[config.mk]
export PLATFORM = ihp-sg13g2
export DESIGN_NAME = c_ter_inv
export DESIGN_NICKNAME = d
export VERILOG_FILES = /design/src/rtl/ter_pkg.sv /design/src/rtl/ter_inv_cell.sv /design/src/rtl/c_ter_inv.sv
export SDC_FILE = /design/constraint.sdc
export NUM_CORES = 1
export LEC_CHECK = 0
export BUFFER_PORTS_ARGS = -buffer_cell sg13g2_buf_2
export CAP_MARGIN = 10
export CORE_AREA = 20 20 83 86
export CTS_BUF_LIST = sg13g2_buf_16
export CTS_CLUSTER_DIAMETER = 60
export CTS_CLUSTER_SIZE = 8
export DETAILED_ROUTE_END_ITERATION = 16
export DIE_AREA = 0 0 103 106
export GPL_TIMING_DRIVEN = 0
export HOLD_SLACK_MARGIN = 0.08
export SLEW_MARGIN = 20
export SYNTH_ARGS = -nofsm -noshare
export SYNTH_HDL_FRONTEND = slang
export SYNTH_HIERARCHICAL = 1
export SYNTH_SLANG_ARGS = --single-unit
[constraint.sdc]
create_clock -name clk -period 0.91 [get_ports clk]
set_clock_uncertainty 0.05 [all_clocks]
set_input_delay 0.182 -clock clk [delete_from_list [all_inputs] [get_ports clk]]
set_output_delay 0.182 -clock clk [all_outputs]
set_load 0.02 [all_outputs]
[src/rtl/ter_pkg.sv]
// ----------------------------------------------------------------------------
// ter_pkg: shared constants and helpers for one-hot ternary logic cells.
//   Trit encoding (3 wires, one-hot): bit0 = -1, bit1 = 0, bit2 = +1.
//   TRIT_NONE (000) is the "no value" state used after reset and for
//   invalid inputs.
//   Mode encoding: STI/NTI/PTI inverter select; 2'b11 falls back to STI.
// ----------------------------------------------------------------------------
package ter_pkg;

    localparam logic [2:0] TRIT_NEG  = 3'b001;
    localparam logic [2:0] TRIT_ZERO = 3'b010;
    localparam logic [2:0] TRIT_POS  = 3'b100;
    localparam logic [2:0] TRIT_NONE = 3'b000;

    localparam logic [1:0] MODE_STI = 2'b00;
    localparam logic [1:0] MODE_NTI = 2'b01;
    localparam logic [1:0] MODE_PTI = 2'b10;

    // True when exactly one of the three wires is set.
    function automatic logic trit_valid(input logic [2:0] t);
        return (t == TRIT_NEG) || (t == TRIT_ZERO) || (t == TRIT_POS);
    endfunction

endpackage

[src/rtl/ter_inv_cell.sv]
// ----------------------------------------------------------------------------
// ter_inv_cell: combinational per-trit ternary inverter decode.
//   trit_in  [2:0]  one-hot input trit
//   mode     [1:0]  STI / NTI / PTI select (11 -> STI)
//   trit_out [2:0]  one-hot inverted trit, 000 when input is invalid
//   invalid         input is not one-hot
// ----------------------------------------------------------------------------
module ter_inv_cell
    import ter_pkg::*;
(
    input  logic [2:0] trit_in,
    input  logic [1:0] mode,
    output logic [2:0] trit_out,
    output logic       invalid
);

    always_comb begin
        trit_out = TRIT_NONE;
        invalid  = !trit_valid(trit_in);
        if (!invalid) begin
            case (trit_in)
                TRIT_NEG: trit_out = TRIT_POS;
                TRIT_POS: trit_out = TRIT_NEG;
                // Only the middle value distinguishes the three inverters.
                TRIT_ZERO: begin
                    case (mode)
                        MODE_NTI: trit_out = TRIT_NEG;
                        MODE_PTI: trit_out = TRIT_POS;
                        default:  trit_out = TRIT_ZERO;
                    endcase
                end
                default: trit_out = TRIT_NONE;
            endcase
        end
    end

endmodule

[src/rtl/c_ter_inv.sv]
// ----------------------------------------------------------------------------
// c_ter_inv: registered ternary inverter bank (STI/NTI/PTI per block).
//   clk                  rising-edge clock
//   rst                  synchronous active-high reset (outputs -> 0)
//   io_in  [3*NTRITS-1:0] one-hot trits, trit k at [3k+2:3k]
//   mode   [1:0]          00 STI, 01 NTI, 10 PTI, 11 STI
//   io_out [3*NTRITS-1:0] inverted trits, one cycle after io_in
//   err    [NTRITS-1:0]   per-trit invalid-input flag
// Optional macro TER_INV_STICKY_ERR_EN: err bits hold once set until rst.
// ----------------------------------------------------------------------------
module c_ter_inv
    import ter_pkg::*;
#(
    parameter int NTRITS = 1
) (
    input  logic                  clk,
    input  logic                  rst,
    input  logic [3*NTRITS-1:0]   io_in,
    input  logic [1:0]            mode,
    output logic [3*NTRITS-1:0]   io_out,
    output logic [NTRITS-1:0]     err
);

    logic [3*NTRITS-1:0] out_d;
    logic [NTRITS-1:0]   inv_d;

    for (genvar k = 0; k < NTRITS; k++) begin : g_cell
        ter_inv_cell u_cell (
            .trit_in  (io_in[3*k +: 3]),
            .mode     (mode),
            .trit_out (out_d[3*k +: 3]),
            .invalid  (inv_d[k])
        );
    end

    always_ff @(posedge clk) begin
        if (rst) begin
            io_out <= '0;
            err    <= '0;
        end else begin
            io_out <= out_d;
`ifdef TER_INV_STICKY_ERR_EN
            err    <= err | inv_d;
`else
            err    <= inv_d;
`endif
        end
    end

endmodule

Word-level counts from Yosys, hierarchy flattened. Cells that the tools add are included.

Memory bits (writable): 0. ROM bits: 0. Bits in latches: 0. Flip-flop bits (word level): 4. Memories kept: 0.

Div/mod/pow operators: 0. Reduce and logical (&&, ||, !) cells: 4. Multiply operators: 0. Equality and inequality tests: 5. Bitwise gates (word level): 1. Shift-type cells: 0. Magnitude comparators: 0. Mux-type cells: 2. Add/sub/neg operators: 0.

Operators by type and width (count): $pmux W3 S3 (1); $pmux W3 S2 (1); $eq A3 B1 Y1 const B (1); $eq A3 B2 Y1 const B (1); $eq A3 B3 Y1 const B (1); $eq A2 B1 Y1 const B (1); $eq A2 B2 Y1 const B (1); $logic_or A1 B1 Y1 (2); $reduce_or A2 Y1 (1); $logic_not A1 Y1 (1); $not A1 Y1 (1).

Depth between registers and ports, before layout.
Depth after elaboration: 5. Depth in mapped cells: 4.

Cells and area by module. The synthesis kept the hierarchy.

Modules (own cells, without submodules): c_ter_inv (area each 239.5 µm², cells an instance 9, times used 1); ter_inv_cell (area each 143.3 µm², cells an instance 14, times used 1).

Worst setup path after synthesis. OpenSTA, ideal clock, no wires.

Path type: input port to flip-flop. From: input port io_in[1]. To: register io_out[2]. Arrival: 542 ps. Stages: 4. Slack: 198 ps. Buffers on the path: 0. Required time: 741 ps. Cells stage by stage: inv_4 or4_1 a21oi_2 nor2b_1.

Word-level cells in the longest chain between the ends: 5. Elaborated cells between the ends (all ways): 8. Those cells by class: 3 x eq/ne; 1 x mux; 1 x bitwise; 3 x reduce/logical.

Ends and longest elaborated chain: start, declared (line c_ter_inv.sv:18) `input logic [3*NTRITS-1:0] io_in,`; $eq A3 B1 Y1 / $eq A3 B2 Y1 (equally long branches) (line ter_pkg.sv:21, ter_inv_cell.sv:21); $logic_or A1 B1 Y1 (2 in a row) (line ter_pkg.sv:21) `return (t == TRIT_NEG) || (t == TRIT_ZERO) || (t == TRIT_POS);`; $not A1 Y1 (no source line); $reduce_or A2 Y1 (no source line); end signal, assigned (line c_ter_inv.sv:41) `io_out <= out_d;`; end, declared (line c_ter_inv.sv:20) `output logic [3*NTRITS-1:0] io_out,`.

Several ways; a longest one is shown, not always the timed one. A chain may end at the register's enable or synchronous reset.

Final worst setup path. Same ends and word-level chain as after synthesis.

==> run_results.csv <==
group,metric,value,unit
yosys,ys_types,14,
sta,whs,152,ps
die,core,3770,sq um
grt,grt_util_all_layers,1.11,%
critical_path,cp_max_fo,4,
cts,cts-resized-gates,0,
cts,cts.sinks,4,
die,die_h,106,microns
grt,grt_max_degree,7,
cts,clkTransAtPathRegs,20,ps
min_path,hold_class,"input port to flip-flop",
placed_design,dp_cells,36,
power_and_ir_drop,sw_frac_of_total,12.9,%
routing,drc,0,
critical_path,arrival,660,ps
sta,fmax,1.38,GHz
power_and_ir_drop,peakVddDrop,1.74,mV
sta,rsz0062_at_grt,"false",
grt,grt.overflow.total,0,
layout,final_nets,48,
routing,route.final.wire_length,760,microns
power_and_ir_drop,powerDensity,1360,nW/um^2
yosys,yosysTopAreaCell,"dfrbpq_1",
layout,layout_commonest_cell,"buf_2",
grt,grt_pass1_vias,190,
routing,firstDrtPassIters,2,
critical_path,worstPathRequired,850,ps
routing,vias,175,
cts,cts_buffers,3,
die,start_util,10.1,%
layout,antenna_cells,0,
sta,fin_ws,188,ps
critical_path,crit_family,"simple AND/OR/NAND/NOR gates",
die,dieArea,10900,sq um
cts,clock_path_buffers,2,
placed_design,hpwl,670,microns
cts,cts_tree,"built",
placed_design,place_ws,48.2,ps
critical_path,end_kind,"flip-flop",
flow_run,maxCapViolCount,0,
yosys,syn_inst,23,
status,status,"completed",
power_and_ir_drop,combPwrFrac,5.3,%
yosys,synth_seq_area_share,51.2,%
cts,cts_max_level,1,
sta,worst-slew-pin-transition,142,ps
yosys,ys_seq_elements,4,
layout,area_growth,64.9,%
yosys,yosys-top-cells-area,"dfrbpq_1 (51%), nor2b_1 (9.5%), xor2_1 (7.6%)",
placed_design,place_congestion,0.520,
die,taps,0,
routing,drtIter0Drc,6,
sta,setup_viol,0,
critical_path,crit_buf_inv,2,
layout,instances_no_fill,39,
sta,drv_fanout,0,
yosys,ys_warn_count,4,
grt,antenna_found_initial,0,
critical_path,path_cells,"buf_2 > inv_4 > or4_1 > a21oi_2 > nor2b_1",
critical_path,criticalPathCategory,"input port to flip-flop",
routing,post_drt_wl_per_cell,19.5,microns
routing,viasPerCell,4.49,
layout,drive_above_1_share,38.5,%
die,io_pins,11,
power_and_ir_drop,p_leak,200,nW
critical_path,cp_slowest_stage_delay,210,ps
sta,fin_crit,722,ps
grt,grt_pass1_wl,1130,microns
cts,cts_root_buf,"buf_16",
yosys,netlist_area,383,sq um
cts,postCtsSetupBuffers,0,
yosys,synth_top_area_share,51.2,%
die,fp.dieW,103,microns
sta,slew_violations,0,
sta,finalSetupTns,0,ps
power_and_ir_drop,p_sw,0.000110,W
critical_path,crit_slowest_cell,"or4_1",
layout,most-common-layout-cells,"buf_2 (10), nor2b_1 (4), dfrbpq_1 (4), tiehi (4), buf_16 (3)",
sta,maxSlewHeadroom,94.3,%
die,row_count,16,
placed_design,numPortBuffers,10,
routing,final_antenna_net_count,0,
power_and_ir_drop,p_clk_share,65.8,%
layout,num-fill-cells,279,
layout,fin_util,16.7,%
sta,fin_crit_sh,79.4,%
cts,hold_buffers,0,
yosys,postSynthAreaPerCell,16.6,sq um
power_and_ir_drop,pwr-share-seq,28.9,%
sta,hold_violations,0,
power_and_ir_drop,cell_internal_pwr,0.000745,W
critical_path,start_kind,"input port",
## kinds of logic (layout without fill, tap and decap cells)
family | Yosys count | in the layout | synth area share [%]
buf+inv | 2 | 15 | 4.27
xor+xnor | 2 | 2 | 7.58
simple gates | 10 | 10 | 24.2
other cells | 1 | 4 | 1.90
compound gates | 4 | 4 | 10.9
flops | 4 | 4 | 51.2
## power by group through the flow
| stage | Sequential (W) | Combinational, W | Clock, W |
|---|---|---|---|
| final | 0.000248 | 0.0000453 | 0.000563 |
| after detailed placement | 0.000249 | 0.0000459 | 0 |
| after global routing | 0.000248 | 0.0000499 | 0.000580 |
| after global placement | 0.000249 | 0.0000443 | 0 |
| after floorplan | 0.000253 | 0.0000177 | 0 |
| after CTS | 0.000248 | 0.0000460 | 0.000567 |
## registers in the layout, indices dropped and copies added, names as in the netlist
register  cells
io_out        3
err           1
## worst paths after layout
check                 slack, ps  cells after the start         to  startpoint
worst min-delay path        150                      2        err         rst
worst max-delay path        190                      5  io_out[2]    io_in[1]
## layer usage
| metal | vias up | routed length [microns] | GRT usage [%] |
|---|---|---|---|
| Metal5 | - | 0 | 0 |
| Metal4 | 0 | 0 | 0 |
| Metal3 | 0 | 460 | 2.07 |
| Metal2 | 67 | 300 | 2.39 |
| Metal1 | 108 | - | - |
## metrics by stage
stage / instance area, sq um / total power, W
4_1_cts: 631 / 0.000861
2_1_floorplan: 405 / 0.000271
3_5_place_dp: 495 / 0.000295
3_3_place_gp: 495 / 0.000293
5_1_grt: 631 / 0.000878
6_report: 631 / 0.000856
## final cells by class
cell class | count | area [sq um] | share of cell area, %
clock buffers | 3 | 136 | 21.6
flip-flops and latches | 4 | 196 | 31.0
tie cells | 4 | 29.0 | 4.60
repair buffers | 10 | 90.7 | 14.4
multi-input cells | 16 | 163 | 25.9
inverters | 2 | 16.3 | 2.59
## cells in the mapped netlist, drive strengths merged
cell type / instances
o21ai: 2
nor4: 1
nand2: 2
tiehi: 1
nand3: 1
nor2: 1
a21oi: 2
nor2b: 4
xor2: 2
inv: 2
or4: 1
dfrbpq: 4
Note: power is estimated with default switching activity, not from simulation.
